<file path="src/rtl/scroll_sequencer.sv">
// Message-window scroll controller: steps msg_ptr from the button or an auto-scroll divider
// and hands each new pointer to the memory reader over load_req/load_ack. Macro: SCROLL_DIR_EN.
module scroll_sequencer #(
  parameter int unsigned MSG_LEN    = 16,
  parameter int unsigned PTR_W      = 4,
  parameter int unsigned SCROLL_DIV = 25000000,
  parameter int unsigned DIV_W      = 25
) (
  input  logic             clk,
  input  logic             reset,
  input  logic             button,
  input  logic             auto_sel,
  input  logic             hold,
  input  logic             load_ack,
`ifdef SCROLL_DIR_EN
  input  logic             dir,
`endif
  output logic [PTR_W-1:0] msg_ptr,
  output logic             load_req,
  output logic [1:0]       state
);

  typedef enum logic [1:0] {
    StInit   = 2'd0,
    StManual = 2'd1,
    StAuto   = 2'd2,
    StLoad   = 2'd3
  } state_e;

  localparam logic [PTR_W-1:0] PtrLast = PTR_W'(MSG_LEN - 1);
  localparam logic [DIV_W-1:0] DivLast = DIV_W'(SCROLL_DIV - 1);

  state_e           state_q;
  logic             btn_q;
  logic             pending_q;
  logic [DIV_W-1:0] div_q;

  logic             step_btn;
  logic             tick;
  logic [PTR_W-1:0] ptr_next;

  always_comb begin
    step_btn = button & ~btn_q;
    tick     = (state_q == StAuto) && !hold && (div_q == DivLast);
  end

  always_comb begin
    ptr_next = (msg_ptr == PtrLast) ? '0 : msg_ptr + PTR_W'(1);
`ifdef SCROLL_DIR_EN
    if (dir) begin
      ptr_next = (msg_ptr == '0) ? PtrLast : msg_ptr - PTR_W'(1);
    end
`endif
  end

  assign state = state_q;

  always_ff @(posedge clk) begin
    if (reset) begin
      state_q   <= StInit;
      msg_ptr   <= '0;
      load_req  <= 1'b0;
      div_q     <= '0;
      pending_q <= 1'b0;
      btn_q     <= 1'b1;  // a button held through reset must not count as a press
    end else begin
      btn_q <= button;
      unique case (state_q)
        StInit: begin
          msg_ptr  <= '0;
          load_req <= 1'b1;
          div_q    <= '0;
          state_q  <= StLoad;
        end
        StManual: begin
          if (step_btn) begin
            msg_ptr  <= ptr_next;
            load_req <= 1'b1;
            state_q  <= StLoad;
          end else if (auto_sel) begin
            div_q   <= '0;
            state_q <= StAuto;
          end
        end
        StAuto: begin
          if (step_btn || tick) begin
            msg_ptr  <= ptr_next;
            load_req <= 1'b1;
            div_q    <= '0;
            state_q  <= StLoad;
          end else if (!auto_sel) begin
            div_q   <= '0;
            state_q <= StManual;
          end else if (!hold) begin
            div_q <= div_q + DIV_W'(1);
          end
        end
        StLoad: begin
          if (load_ack) begin
            // The ack consumes at most one queued step; a press on the ack edge itself is dropped.
            pending_q <= 1'b0;
            if (pending_q) begin
              msg_ptr <= ptr_next;
            end else begin
              load_req <= 1'b0;
              state_q  <= auto_sel ? StAuto : StManual;
            end
          end else if (step_btn || tick) begin
            pending_q <= 1'b1;
          end
        end
        default: state_q <= StInit;
      endcase
    end
  end

endmodule

</file>
<file path="config.mk">
export PLATFORM = ihp-sg13g2
export DESIGN_NAME = scroll_sequencer
export DESIGN_NICKNAME = d
export VERILOG_FILES = /design/src/rtl/scroll_sequencer.sv
export SDC_FILE = /design/constraint.sdc
export NUM_CORES = 1
export LEC_CHECK = 0
export BUFFER_PORTS_ARGS = -buffer_cell sg13g2_buf_2
export CORE_ASPECT_RATIO = 1.4
export CORE_MARGIN = 22
export CORE_UTILIZATION = 54
export CTS_CLUSTER_DIAMETER = 120
export DETAILED_ROUTE_END_ITERATION = 6
export PLACE_DENSITY_LB_ADDON = 0.15
export SLEW_MARGIN = 40
export SYNTH_ARGS = -nofsm -noshare
export SYNTH_HDL_FRONTEND = slang
export SYNTH_SLANG_ARGS = --single-unit
</file>
<file path="constraint.sdc">
create_clock -name clk -period 1.4 [get_ports clk]
set_input_delay 0 -clock clk [delete_from_list [all_inputs] [get_ports clk]]
set_output_delay 0 -clock clk [all_outputs]
set_load 0.005 [all_outputs]
</file>
# --- Word level (Yosys, flattened, before mapping) ---
# Index checks and enable logic that the tools add are counted.
op_classes:
  addsub: 2
  n_mul: 0
  div: 0
  order_cmp: 0
  eq_ne: 15
  shift: 0
  n_mux: 26
  bitwise_logic: 2
  reduce_logical: 12
ops:
  columns: ["operator", "n"]
  rows:
  - ["$mux W25", 5]
  - ["$pmux W25 S3", 1]
  - ["$add A25 B1 Y25 const B", 1]
  - ["$eq A25 B25 Y1 const B", 1]
  - ["$mux W4", 5]
  - ["$pmux W4 S4", 1]
  - ["$reduce_and A4 Y1", 4]
  - ["$mux W2", 7]
  - ["$ne A2 B2 Y1 const B", 6]
  - ["$pmux W2 S4", 1]
  - ["$mux W1", 5]
  - ["$add A4 B1 Y4 const B", 1]
  - ["$eq A2 B2 Y1 const B", 2]
  - ["$eq A4 B4 Y1 const B", 1]
  - ["$ne A4 B3 Y1 const B", 1]
  - ["$pmux W1 S4", 1]
  - ["$ne A3 B2 Y1 const B", 1]
  - ["$ne A3 B3 Y1 const B", 1]
  - ["$reduce_bool A3 Y1", 1]
  - ["$eq A2 B1 Y1 const B", 1]
  - ["$logic_and A1 B1 Y1", 2]
  - ["$logic_not A2 Y1", 1]
  - ["$ne A2 B1 Y1 const B", 1]
  - ["$reduce_and A2 Y1", 1]
  - ["other kinds (5)", 5]
word_totals:
  ff_bits: 34
  latchBits: 0
  ram_bits: 0
  romBits: 0
  inputBits: 6
  output_inout_bits: 7
  word_cells: 63
  n_memories: 0

# --- Logic depth before layout (Yosys ltp) ---
# Gate-level depths: netlist of run 1.
logic_depth:
  ltp_word: 6
  ltp_mapped: 7
  ltp_nobuf: 5

# --- Worst setup path before layout of run 1 ---
# OpenSTA, ideal clock, no wires.
synth_timing:
  kind: "register -> register"
  start: "register div_q[11]"
  end: "register div_q[24]"
  setup_ps: 138
  arrival_ps: 1178
  required_time_ps: 1262
  slack_ps: 84
  stages_incl_launch_ff: 6
  path_buffers: 0
  period_less_slack_ps: 1316
  cell_sequence: "dfrbpq_1 -> nand4_1 -> nor4_2 -> nand4_1 -> or3_1 -> a221oi_1"
synth_via:
  elab_chain_cells: 5
  word_cells_on_any_way: 10
  cone_classes: "add/sub (1); eq/ne (2); mux (4); reduce/logical (3)"
synth_lines:
  columns: ["item", "line_no", "rtl"]
  rows:
  - ["start: declaration", "36", "logic [DIV_W-1:0] div_q;"]
  - ["start signal: assignment", "95", "div_q <= div_q + DIV_W'(1);"]
  - ["$add A25 B1 Y25 / $eq A25 B25 Y1 (equally long branches)", "95, 44", null]
  - ["$mux W25 / $logic_and A1 B1 Y1 (equally long branches)", "94, 44", null]
  - ["$mux W25 / $logic_or A1 B1 Y1 (equally long branches)", "91, 86", null]
  - ["$mux W25 / $ne A4 B3 Y1 (equally long branches)", null, null]
  - ["$pmux W25 S3 / $reduce_and A4 Y1 (equally long branches)", null, null]
# Parallel ways exist; a longest one is shown, timed or not. The select of a mux whose other input is x is not followed.
# A chain may end at the register's enable or synchronous reset.

# --- Final worst setup path of run 1 ---
layout_timing:
  start: "register div_q[0]"
  end: "register div_q[12]"
# The elaborated chain is that of the path after synthesis.

==> results of run 1 <==
-- final timing paths --
kind | slack (ps) | cells after the start | to
worst min-delay path | 80 | 4 | div_q[0]
worst max-delay path | 90 | 7 | div_q[12]
worst max register to register | 90 | 7 | div_q[12]
worst min register to register | 300 | 2 | load_req
-- flip-flops by register name, summed over array words and instances, names as in the netlist --
name,count
btn_q,1
div_q,25
load_req,1
msg_ptr,4
pending_q,1
state,2
-- power by group through the flow --
stage                     Combinational, uW  Sequential, uW  Clock, uW
after global routing                    171            1340        528
final                                   152            1340        488
after detailed placement                145            1350          0
after global placement                  143            1350          0
after floorplan                        88.5            1350          0
after CTS                               151            1340        496
-- Yosys cell counts, drive strengths merged --
cell	n
nor2b	4
buf	12
or2	5
nand4	12
and2	9
or4	1
nand3	18
nor4	5
nand3b	2
a22oi	3
dfrbpq	34
or3	12
and3	1
nand2	13
nor2	15
mux2	4
a221oi	15
xor2	2
nor3	9
xnor2	3
o21ai	27
a21oi	11
inv	15
nand2b	4
and4	4
tiehi	1
-- through the flow --
stage               instance area [um^2]  power (uW)  hold slack [ps]
global placement                    4200        1500              145
global route                        4450        2040             58.6
floorplan                           3940        1440             74.9
detailed placement                  4200        1500              144
finish                              4450        1980             77.2
CTS                                 4430        1980             66.0
-- per-layer routing --
layer,vias to the layer above,track usage [%],routed length [um]
Metal3,90,7.89,2490
Metal1,1043,-,-
Metal4,0,0.151,471
Metal5,-,0,0
Metal2,908,19.0,4030
-- cell type report --
class	count	area share, %
sequential	34	37.4
multi-input combinational	179	41.9
inverter	15	1.83
clock inverter	6	0.734
timing repair buffer	49	9.62
clock buffer	9	2.94
tie	34	5.54
-- worst reg2reg max path, stage delays in order, from the launching register on --
cell	delay (ps)
dfrbpq_1	200
buf_1	130
and3_1	150
and4_1	180
o21ai_1	70
buf_1	140
or3_1	170
a221oi_1	130
-- logic make-up after synthesis --
logic type                Yosys count
other                               1
DFF                                34
and+or+nand+nor                   114
buffers and inverters              27
muxes                               4
AOI/OAI and AO/OA                  56
xor gates and xnor gates            5
-- timing repair --
| action | in CTS | in global routing |
|---|---|---|
| endpoints found under the hold margin | 3 | 0 |
| pin swaps | 0 | 2 |
| hold buffers | 3 | 0 |
| endpoints found under the setup margin | 13 | 23 |
| gates cloned | 0 | 0 |
| resized for setup | 1 | 2 |
| setup buffers | 0 | 2 |
==> key figures, run 1 <==
Run status
  • Status: complete, no violations

Setup path
  • Top Family by Delay on Critical Path: simple AND/OR/NAND/NOR gates
  • Crit path cell chain: buf_1 > and3_1 > and4_1 > o21ai_1 > buf_1 > or3_1 > a221oi_1
  • Most frequent CP cell: buf_1
  • CP Capture Type: flip-flop
  • R2r startpoint: div_q[0]
  • WP data required: 1490 ps
  • Crit-path max FO: 7
  • Buffers plus inverters on the worst setup path: 2
  • CP arrival: 1400 ps
  • CP Launch Point: div_q[0]
  • WS Path Type: flip-flop to flip-flop
  • CP startpoint kind: flip-flop
  • Critical Path Slowest Stage Cell: dfrbpq_1
  • CP max stage delay: 200 ps

Final layout
  • Fraction of layout cells with a size suffix above 1: 10.7%
  • Reg area: 1670 um^2
  • Combined area of the multi-input logic cells: 1870 um^2
  • Final Instance Count excl. Fillers: 326
  • Finished Core Util: 67.7%
  • Synth-to-Final Area Change: 20.4%
  • Most frequent cells in the layout: 34 x dfrbpq_1, 34 x tiehi, 27 x o21ai_1
  • Fillers: 353
  • Final Net Count: 328
  • Diodes inserted: 0

Logic synthesis
  • XOR/XNOR share of the synthesized area: 1.96%
  • Syn Inst Count: 241
  • Synth Cell Area: 3700 um^2
  • Complex-gate fraction of the synthesized area: 16.2%
  • Syn_area_per_cell: 15.3 um^2
  • Simple-Gate Fraction of Synth Area: 30.0%
  • FF+latch count, synth: 34
  • Main combinational cell family by area after synthesis: simple AND/OR/NAND/NOR gates
  • Cell taking the most area after synthesis: dfrbpq_1
  • Mux share of post-synthesis cell area: 1.96%
  • Largest cells by area after synthesis: dfrbpq_1 45%, o21ai_1 6.6%, a221oi_1 5.9%
  • Synth warnings: 1
  • Sequential share of the synthesized area: 45.1%
  • Top-area cell type share of the netlist area: 45.1%
  • Distinct cells, synth: 28

Min path
  • Worst hold path type: primary input to flip-flop
  • Hold Startpoint: hold

Route
  • Routed Antenna Nets: 0
  • Starting DRT DRC Count: 180
  • Final wirelength: 6990 um
  • 1st-pass router iterations: 4
  • Vias/cell: 6.26
  • Residual DRC: 0
  • Routed len/inst: 21.4 um
  • Vias post-DR: 2041

Timing
  • Clock skew: 7.39 ps
  • Fin crit period: 1310 ps
  • Final WS setup: 87.7 ps
  • Period utilisation layout: 93.7%
  • Final hold violation count: 0
  • Final setup fails: 0
  • Worst Max-Slew Pin Slew: 310 ps
  • TNS Setup: 0 ps
  • Slew headroom: 87.6%
  • Max-fanout violation count: 0
  • Fmax: 0.762 GHz
  • Slew Limit Fails: 0

Clocking
  • CTS tree: built
  • Longest Clk Path Bufs: 2
  • Insertion delay to the later sink of the worst-skew pair: 230 ps
  • Clock slew at reported path FFs: 40 ps
  • Clock sinks: 34
  • Clock root buffer: buf_4
  • H-Tree Level Count: 3
  • CTS Buf Count: 9

Run
  • Max-cap violation count: 0

Floorplan
  • Die height: 142 um
  • Die area: 16200 um^2
  • Rows: 25
  • Die W: 114 um
  • Well-Tap Cells: 0
  • Area of the core: 6580 um^2
  • Starting Density: 56.2%
  • Boundary Pins: 13

Pwr
  • Clock share of power: 24.7%
  • Sw frac: 17.5%
  • Max IR drop VDD: 3.52 mV
  • Combinational power share: 7.7%
  • Leakage: 0.147 uW
  • PD cells: 445 nW/um^2
  • Pint: 1630 uW
  • Seq pwr share: 67.6%
  • Sw Pwr: 347 uW

Global routing
  • Largest net degree at the start of global routing: 9
  • GRT Resource Usage Total: 6.40%
  • Grt ovf: 0
  • Initial antenna violation count: 0
  • Vias in the first global route: 1881
  • First-pass GRT wire length: 11200 um

Place
  • Inst Count DP: 306
  • # port buffers: 12
  • Placer Congestion: 0.458
  • HPWL Detailed: 5490 um
  • Place WS: -24.8 ps
(Power assumes the default switching activity.)
==> run 2, diff against run 1 <==
--- a/config.mk
+++ b/config.mk
@@ -8,7 +8,7 @@
 export BUFFER_PORTS_ARGS = -buffer_cell sg13g2_buf_2
 export CORE_ASPECT_RATIO = 1.4
 export CORE_MARGIN = 22
-export CORE_UTILIZATION = 54
+export CORE_UTILIZATION = 43
 export CTS_CLUSTER_DIAMETER = 120
 export DETAILED_ROUTE_END_ITERATION = 6
 export PLACE_DENSITY_LB_ADDON = 0.15
==> run 2 against run 1 <==
Effect of this change: highest routed layer is now Metal5; sequential cell count stayed put; clock-buffer cell count stayed put; largest cell class unchanged; clock skew fell by 4.2 ps.
==> key figures, run 2 (same netlist as run 1, synthesis figures left out) <==
Pwr
  • Sw Pwr: 348 uW (was 347 uW)
  • Pint: 1630 uW (about the same)
  • Leakage: 0.251 uW (was 0.147 uW)
  • Clock share of power: 24.7% (about the same)
  • Max IR drop VDD: 5.08 mV (was 3.52 mV)
  • Combinational power share: 7.7% (about the same)
  • Sw frac: 17.6% (was 17.5%)
  • PD cells: 442 nW/um^2 (was 445 nW/um^2)
  • Seq pwr share: 67.6% (about the same)

Setup path
  • CP startpoint kind: flip-flop (unchanged)
  • CP arrival: 1400 ps (about the same)
  • Critical Path Slowest Stage Cell: dfrbpq_1 (unchanged)
  • WP data required: 1500 ps (was 1490 ps)
  • Crit-path max FO: 8 (was 7)
  • Most frequent CP cell: nand4_1 (was buf_1)
  • Crit path cell chain: nand4_1 > nor4_2 > nand4_1 > buf_2 > buf_2 > nand4_1 > nand3_1 (was buf_1 > and3_1 > and4_1 > o21ai_1 > buf_1 > or3_1 > a221oi_1)
  • R2r startpoint: div_q[18] (was div_q[0])
  • R2R depth: 7 (unchanged)
  • CP Launch Point: div_q[18] (was div_q[0])
  • CP max stage delay: 220 ps (was 200 ps)
  • WS Path Type: flip-flop to flip-flop (unchanged)
  • CP Capture Type: flip-flop (unchanged)

Route
  • 1st-pass router iterations: 4 (unchanged)
  • Metal3 wire len: 2650 um (was 2490 um)
  • Vias post-DR: 2002 (was 2041)
  • Routed len/inst: 21.7 um (was 21.4 um)
  • Vias/cell: 6.05 (was 6.26)
  • Routed Antenna Nets: 0 (unchanged)
  • Starting DRT DRC Count: 135 (was 180)
  • Residual DRC: 0 (unchanged)
  • Routed wl Metal4: 351 um (was 471 um)
  • WL Metal2: 4170 um (was 4030 um)
  • Final wirelength: 7190 um (was 6990 um)

Floorplan
  • Starting Density: 44.6% (was 56.2%)
  • Die area: 18800 um^2 (was 16200 um^2)
  • Die W: 122 um (was 114 um)
  • Die height: 154 um (was 142 um)
  • Rows: 28 (was 25)
  • Boundary Pins: 13 (unchanged)
  • Area of the core: 8280 um^2 (was 6580 um^2)
  • Well-Tap Cells: 0 (unchanged)

Final layout
  • Synth-to-Final Area Change: 21.3% (was 20.4%)
  • Fraction of layout cells with a size suffix above 1: 9.67% (was 10.7%)
  • Diodes inserted: 0 (unchanged)
  • Final Net Count: 333 (was 328)
  • Max reg flops: 25 (unchanged)
  • Top reg by flops: div_q (unchanged)
  • Most frequent cells in the layout: 34 x dfrbpq_1, 34 x tiehi, 33 x buf_1 (was 34 x dfrbpq_1, 34 x tiehi, 27 x o21ai_1)
  • Finished Core Util: 54.1% (was 67.7%)

Global routing
  • GRT Resource Usage Total: 5.72% (was 6.40%)
  • Largest net degree at the start of global routing: 9 (unchanged)
  • First-pass GRT wire length: 11800 um (was 11200 um)
  • Grt ovf: 0 (unchanged)
  • Initial antenna violation count: 0 (unchanged)
  • Vias in the first global route: 1977 (was 1881)

Timing
  • RSZ-0062 raised after global routing: no
  • Fmax: 0.767 GHz (was 0.762 GHz)
  • Slew Limit Fails: 0 (unchanged)
  • Max-fanout violation count: 0 (unchanged)
  • Final hold violation count: 0 (unchanged)
  • TNS Setup: 0 ps (unchanged)
  • Final setup fails: 0 (unchanged)
  • Period utilisation layout: 93.2% (was 93.7%)
  • Slew headroom: 88.0% (was 87.6%)
  • Fin crit period: 1300 ps (was 1310 ps)
  • Hold slack: 57.4 ps (was 77.2 ps)
  • Worst Max-Slew Pin Slew: 301 ps (was 310 ps)
  • Clock skew: 3.21 ps (was 7.39 ps)

Place
  • Placer Congestion: 0.453 (was 0.458)
  • HPWL Detailed: 5560 um (was 5490 um)
  • # port buffers: 12 (unchanged)

Clocking
  • Clock slew at reported path FFs: 40 ps (about the same)
  • Clock root buffer: buf_4 (unchanged)
  • CTS Buf Count: 9 (unchanged)
  • Longest Clk Path Bufs: 2 (unchanged)
  • Clock sinks: 34 (unchanged)
  • CTS tree: built (unchanged)
  • Insertion delay to the later sink of the worst-skew pair: 220 ps (was 230 ps)
  • H-Tree Level Count: 3 (unchanged)

Min path
  • Hold Startpoint: hold (unchanged)
  • Worst hold path type: primary input to flip-flop (unchanged)
  • Hold Path Depth: 4 (unchanged)

Run status
  • Status: complete, no violations (unchanged)

Run
  • Max-cap violation count: 0 (unchanged)
run 2: cell count changes in the layout (fill, tap and decap cells not counted), sizes merged:
cell / previous run / this run
buf: 55 / 60
run 2: layout make-up:
type | count | area, um^2
sequential | 34 | 1670
inverter | 15 | 81.6
fill | 481 | 3800
clock buffer | 9 | 131
multi-input combinational | 179 | 1870
timing repair buffer | 54 | 457
tie | 34 | 247
clock inverter | 6 | 32.7
run 2: stage by stage:
step           power [uW]  area [um^2]  setup slack, ps  cells
2_1_floorplan        1440         3940             83.6    274
3_3_place_gp         1500         4240            -13.6    311
3_5_place_dp         1500         4240            -19.0    311
4_1_cts              2000         4460             27.5    329
5_1_grt              2070         4480            0.503    331
6_report             1980         4480             95.7    331
run 2: path summary, 6_finish.rpt:
kind | end | slack, ps
setup / recovery | div_q[20] | 100
hold / removal | div_q[0] | 60
setup reg to reg | div_q[20] | 100
hold reg to reg | load_req | 290
run 2: timing repair:
item                                   4_1_cts  5_1_grt
pin swaps                                    0        5
hold buffers                                 3        0
endpoints found under the hold margin        3        0
resized for setup                            1        3
setup buffers                                0        2
setup endpoints to repair                    6       15
run 2: metal layers:
metal	global-route usage, %	vias up	share of wire (%)
Metal1	-	1062	-
Metal2	16.4	888	58
Metal3	7.43	49	37
Metal4	0	3	4.9
Metal5	0	-	0.29
run 2: power by group through the flow:
| stage | Sequential [uW] | Clock (uW) | Combinational (uW) |
|---|---|---|---|
| 2_1_floorplan | 1350 | 0 | 88.5 |
| 3_3_place_gp | 1350 | 0 | 147 |
| 3_5_place_dp | 1350 | 0 | 147 |
| 4_1_cts | 1340 | 507 | 152 |
| 5_1_grt | 1340 | 557 | 172 |
| 6_report | 1340 | 489 | 153 |
run 2: critical path: cells and delay by family (launching register included):
kind,cells,cell delay (ps)
buffers and inverters,2,300
AND/OR/NAND/NOR,5,660
flip-flops,1,220
==> run 3, diff against run 2 <==
==> constraint.sdc (replaced) <==
create_clock -name clk -period 1.1 [get_ports clk]
set_input_delay 0 -clock clk [delete_from_list [all_inputs] [get_ports clk]]
set_output_delay 0 -clock clk [all_outputs]
set_load 0.005 [all_outputs]
==> run 3 against run 2 <==
Effect of this change: fmax rose by 8.7%; wire length rose by 15%; register-to-register slack got worse by 200 ps; critical path depth rose by 2; sequential share of layout area fell by 5.1 points; the flow now finishes with violations (negative setup slack); sequential cell count did not move; non-clock buffer count rose by 66.
==> key figures, run 3 (same netlist as run 1, synthesis figures left out) <==
Timing
  • Max-fanout violation count: 0 (unchanged)
  • Clock skew: 4.78 ps (was 3.21 ps)
  • Fmax: 0.833 GHz (was 0.767 GHz)
  • Worst Max-Slew Pin Slew: 248 ps (was 301 ps)
  • Slew headroom: 90.1% (was 88.0%)
  • Fin crit period: 1200 ps (was 1300 ps)
  • Period utilisation layout: 109% (was 93.2%)
  • RSZ-0062 raised after global routing: yes (was no)
  • Final setup fails: 32 (was 0)
  • Slew Limit Fails: 0 (unchanged)
  • Final hold violation count: 0 (unchanged)
  • Final WS setup: -99.9 ps (was 95.7 ps)

Final layout
  • Final instance area: 5220 um^2 (was 4480 um^2)
  • Diodes inserted: 0 (unchanged)
  • Most frequent cells in the layout: 74 x buf_1, 34 x tiehi, 33 x buf_2 (was 34 x dfrbpq_1, 34 x tiehi, 33 x buf_1)
  • Fillers: 451 (was 481)
  • Top reg by flops: div_q (unchanged)
  • Final Net Count: 399 (was 333)
  • Synth-to-Final Area Change: 41.1% (was 21.3%)
  • Fraction of layout cells with a size suffix above 1: 19.4% (was 9.67%)
  • Most common cell after layout, fill and taps aside: buf_1
  • Max reg flops: 25 (unchanged)

Pwr
  • Total power: 2580 uW (was 1980 uW)
  • Max IR drop VDD: 10.9 mV (was 5.08 mV)
  • Leakage: 0.216 uW (was 0.251 uW)
  • Pint: 2100 uW (was 1630 uW)
  • PD cells: 495 nW/um^2 (was 442 nW/um^2)
  • Clock share of power: 24.8% (was 24.7%)
  • Sw frac: 18.5% (was 17.6%)
  • Seq pwr share: 65.9% (was 67.6%)
  • Sw Pwr: 477 uW (was 348 uW)
  • Combinational power share: 9.3% (was 7.7%)

Global routing
  • Largest net degree at the start of global routing: 9 (unchanged)
  • Grt ovf: 0 (unchanged)
  • Vias in the first global route: 2083 (was 1977)
  • First-pass GRT wire length: 12900 um (was 11800 um)
  • Initial antenna violation count: 0 (unchanged)
  • GRT Resource Usage Total: 6.28% (was 5.72%)

Setup path
  • CP arrival: 1300 ps (was 1400 ps)
  • CP Capture Type: flip-flop (unchanged)
  • WP data required: 1200 ps (was 1500 ps)
  • Crit-path max FO: 4 (was 8)
  • R2R depth: 9 (was 7)
  • R2r startpoint: div_q[12] (was div_q[18])
  • CP startpoint kind: flip-flop (unchanged)
  • Register-to-register setup slack: -100 ps (was 100 ps)
  • R2r endpoint: div_q[21] (was div_q[20])
  • WS Path Type: flip-flop to flip-flop (unchanged)

Route
  • Final wirelength: 8300 um (was 7190 um)
  • Routed Antenna Nets: 0 (unchanged)
  • 1st-pass router iterations: 4 (unchanged)
  • Vias post-DR: 2229 (was 2002)
  • Routed wl Metal4: 464 um (was 351 um)
  • WL Metal2: 4810 um (was 4170 um)
  • Metal3 wire len: 3030 um (was 2650 um)
  • DR top layer: Metal4 (was Metal5)
  • Vias/cell: 5.61 (was 6.05)
  • Starting DRT DRC Count: 149 (was 135)
  • Residual DRC: 0 (unchanged)
  • Routed len/inst: 20.9 um (was 21.7 um)

Clocking
  • Clock slew at reported path FFs: 40 ps (about the same)
  • Clock root buffer: buf_4 (unchanged)
  • Clock sinks: 34 (unchanged)
  • Longest Clk Path Bufs: 2 (unchanged)
  • CTS Buf Count: 9 (unchanged)
  • CTS tree: built (unchanged)
  • Insertion delay to the later sink of the worst-skew pair: 230 ps (was 220 ps)
  • H-Tree Level Count: 3 (unchanged)

Place
  • Placer Congestion: 0.465 (was 0.453)
  • Place WS: -105 ps (was -19.0 ps)
  • Placed inst area: 4740 um^2 (was 4240 um^2)
  • # port buffers: 12 (unchanged)
  • HPWL Detailed: 6300 um (was 5560 um)

Min path
  • Hold path endpoint: pending_q (was div_q[0])
  • Worst hold path type: primary input to flip-flop (unchanged)
  • Hold Path Depth: 4 (unchanged)
  • Hold Startpoint: load_ack (was hold)

Floorplan
  • Die W: 122 um (unchanged)
  • Starting Density: 44.6% (unchanged)
  • Rows: 28 (unchanged)
  • Die height: 154 um (unchanged)
  • Area of the core: 8280 um^2 (unchanged)
  • Well-Tap Cells: 0 (unchanged)
  • Die area: 18800 um^2 (unchanged)
  • Boundary Pins: 13 (unchanged)

Run status
  • Status: complete, but fails checks (was complete, no violations)
  • Failing checks: negative setup slack

Run
  • Max-cap violation count: 0 (unchanged)
run 3: cell count changes in the layout (fill, tap and decap cells not counted), moves of 4 or more:
cell and change:
dfrbpq_2 +4, buf_8 +7, a21oi_1 -4, dfrbpq_1 -4, buf_2 +16, nor3_2 +4
buf_1 +41, a21oi_2 +4, nor3_1 -4
run 3: power by group through the flow:
stage	clock [uW]	combinational [uW]	sequential, uW
after CTS	654	237	1700
after floorplan	0	129	1720
after detailed placement	0	220	1720
final	640	241	1700
after global placement	0	219	1720
after global routing	725	265	1700
run 3: critical path: stages (launching register included):
cell and delay [ps]:
dfrbpq_1 180, nand4_1 110, buf_2 110, nor4_2 180, buf_2 140, buf_1 80, buf_1 70, nand3_1 80
nand4_1 60, nand3_1 70
run 3: worst max-delay path by stage:
stage,start,slack (ps),cells past startpoint,endpoint
global placement,div_q[12],-80,6,div_q[17]
finish,div_q[12],-100,9,div_q[21]
global route,div_q[8],-210,7,div_q[24]
CTS,div_q[8],-80,7,div_q[16]
floorplan,div_q[12],-200,5,div_q[24]
detailed placement,div_q[1],-100,7,div_q[8]
run 3: what timing repair did:
action / CTS / global route
endpoints found under the setup margin: 32 / 32
hold buffers: 2 / 0
pin swaps: 35 / 15
resized for setup: 15 / 7
setup buffers: 10 / 9
gates cloned: 0 / 0
hold endpoints to repair: 2 / 0
run 3: routing by layer:
layer	vias up	global-route usage, %
Metal2	989	17.6
Metal4	0	0.322
Metal3	51	8.16
Metal5	-	0
Metal1	1189	-
run 3: layout make-up:
| type | count | area (um^2) | area share [%] |
|---|---|---|---|
| tie | 34 | 247 | 4.73 |
| multi-input combinational | 179 | 1960 | 37.6 |
| sequential | 34 | 1670 | 32.1 |
| clock inverter | 6 | 32.7 | 0.626 |
| inverter | 15 | 81.6 | 1.57 |
| clock buffer | 9 | 131 | 2.50 |
| timing repair buffer | 120 | 1090 | 20.9 |
run 3: through the flow:
step	utilization [%]	setup TNS [ps]	hold WS [ps]	instances
floorplan	-	-629	74.9	274
global placement	57.2	-1880	182	361
detailed placement	57.2	-2450	183	361
CTS	62.0	-1060	55.9	388
global route	63.0	-4390	51.6	397
finish	63.0	-2030	60.4	397
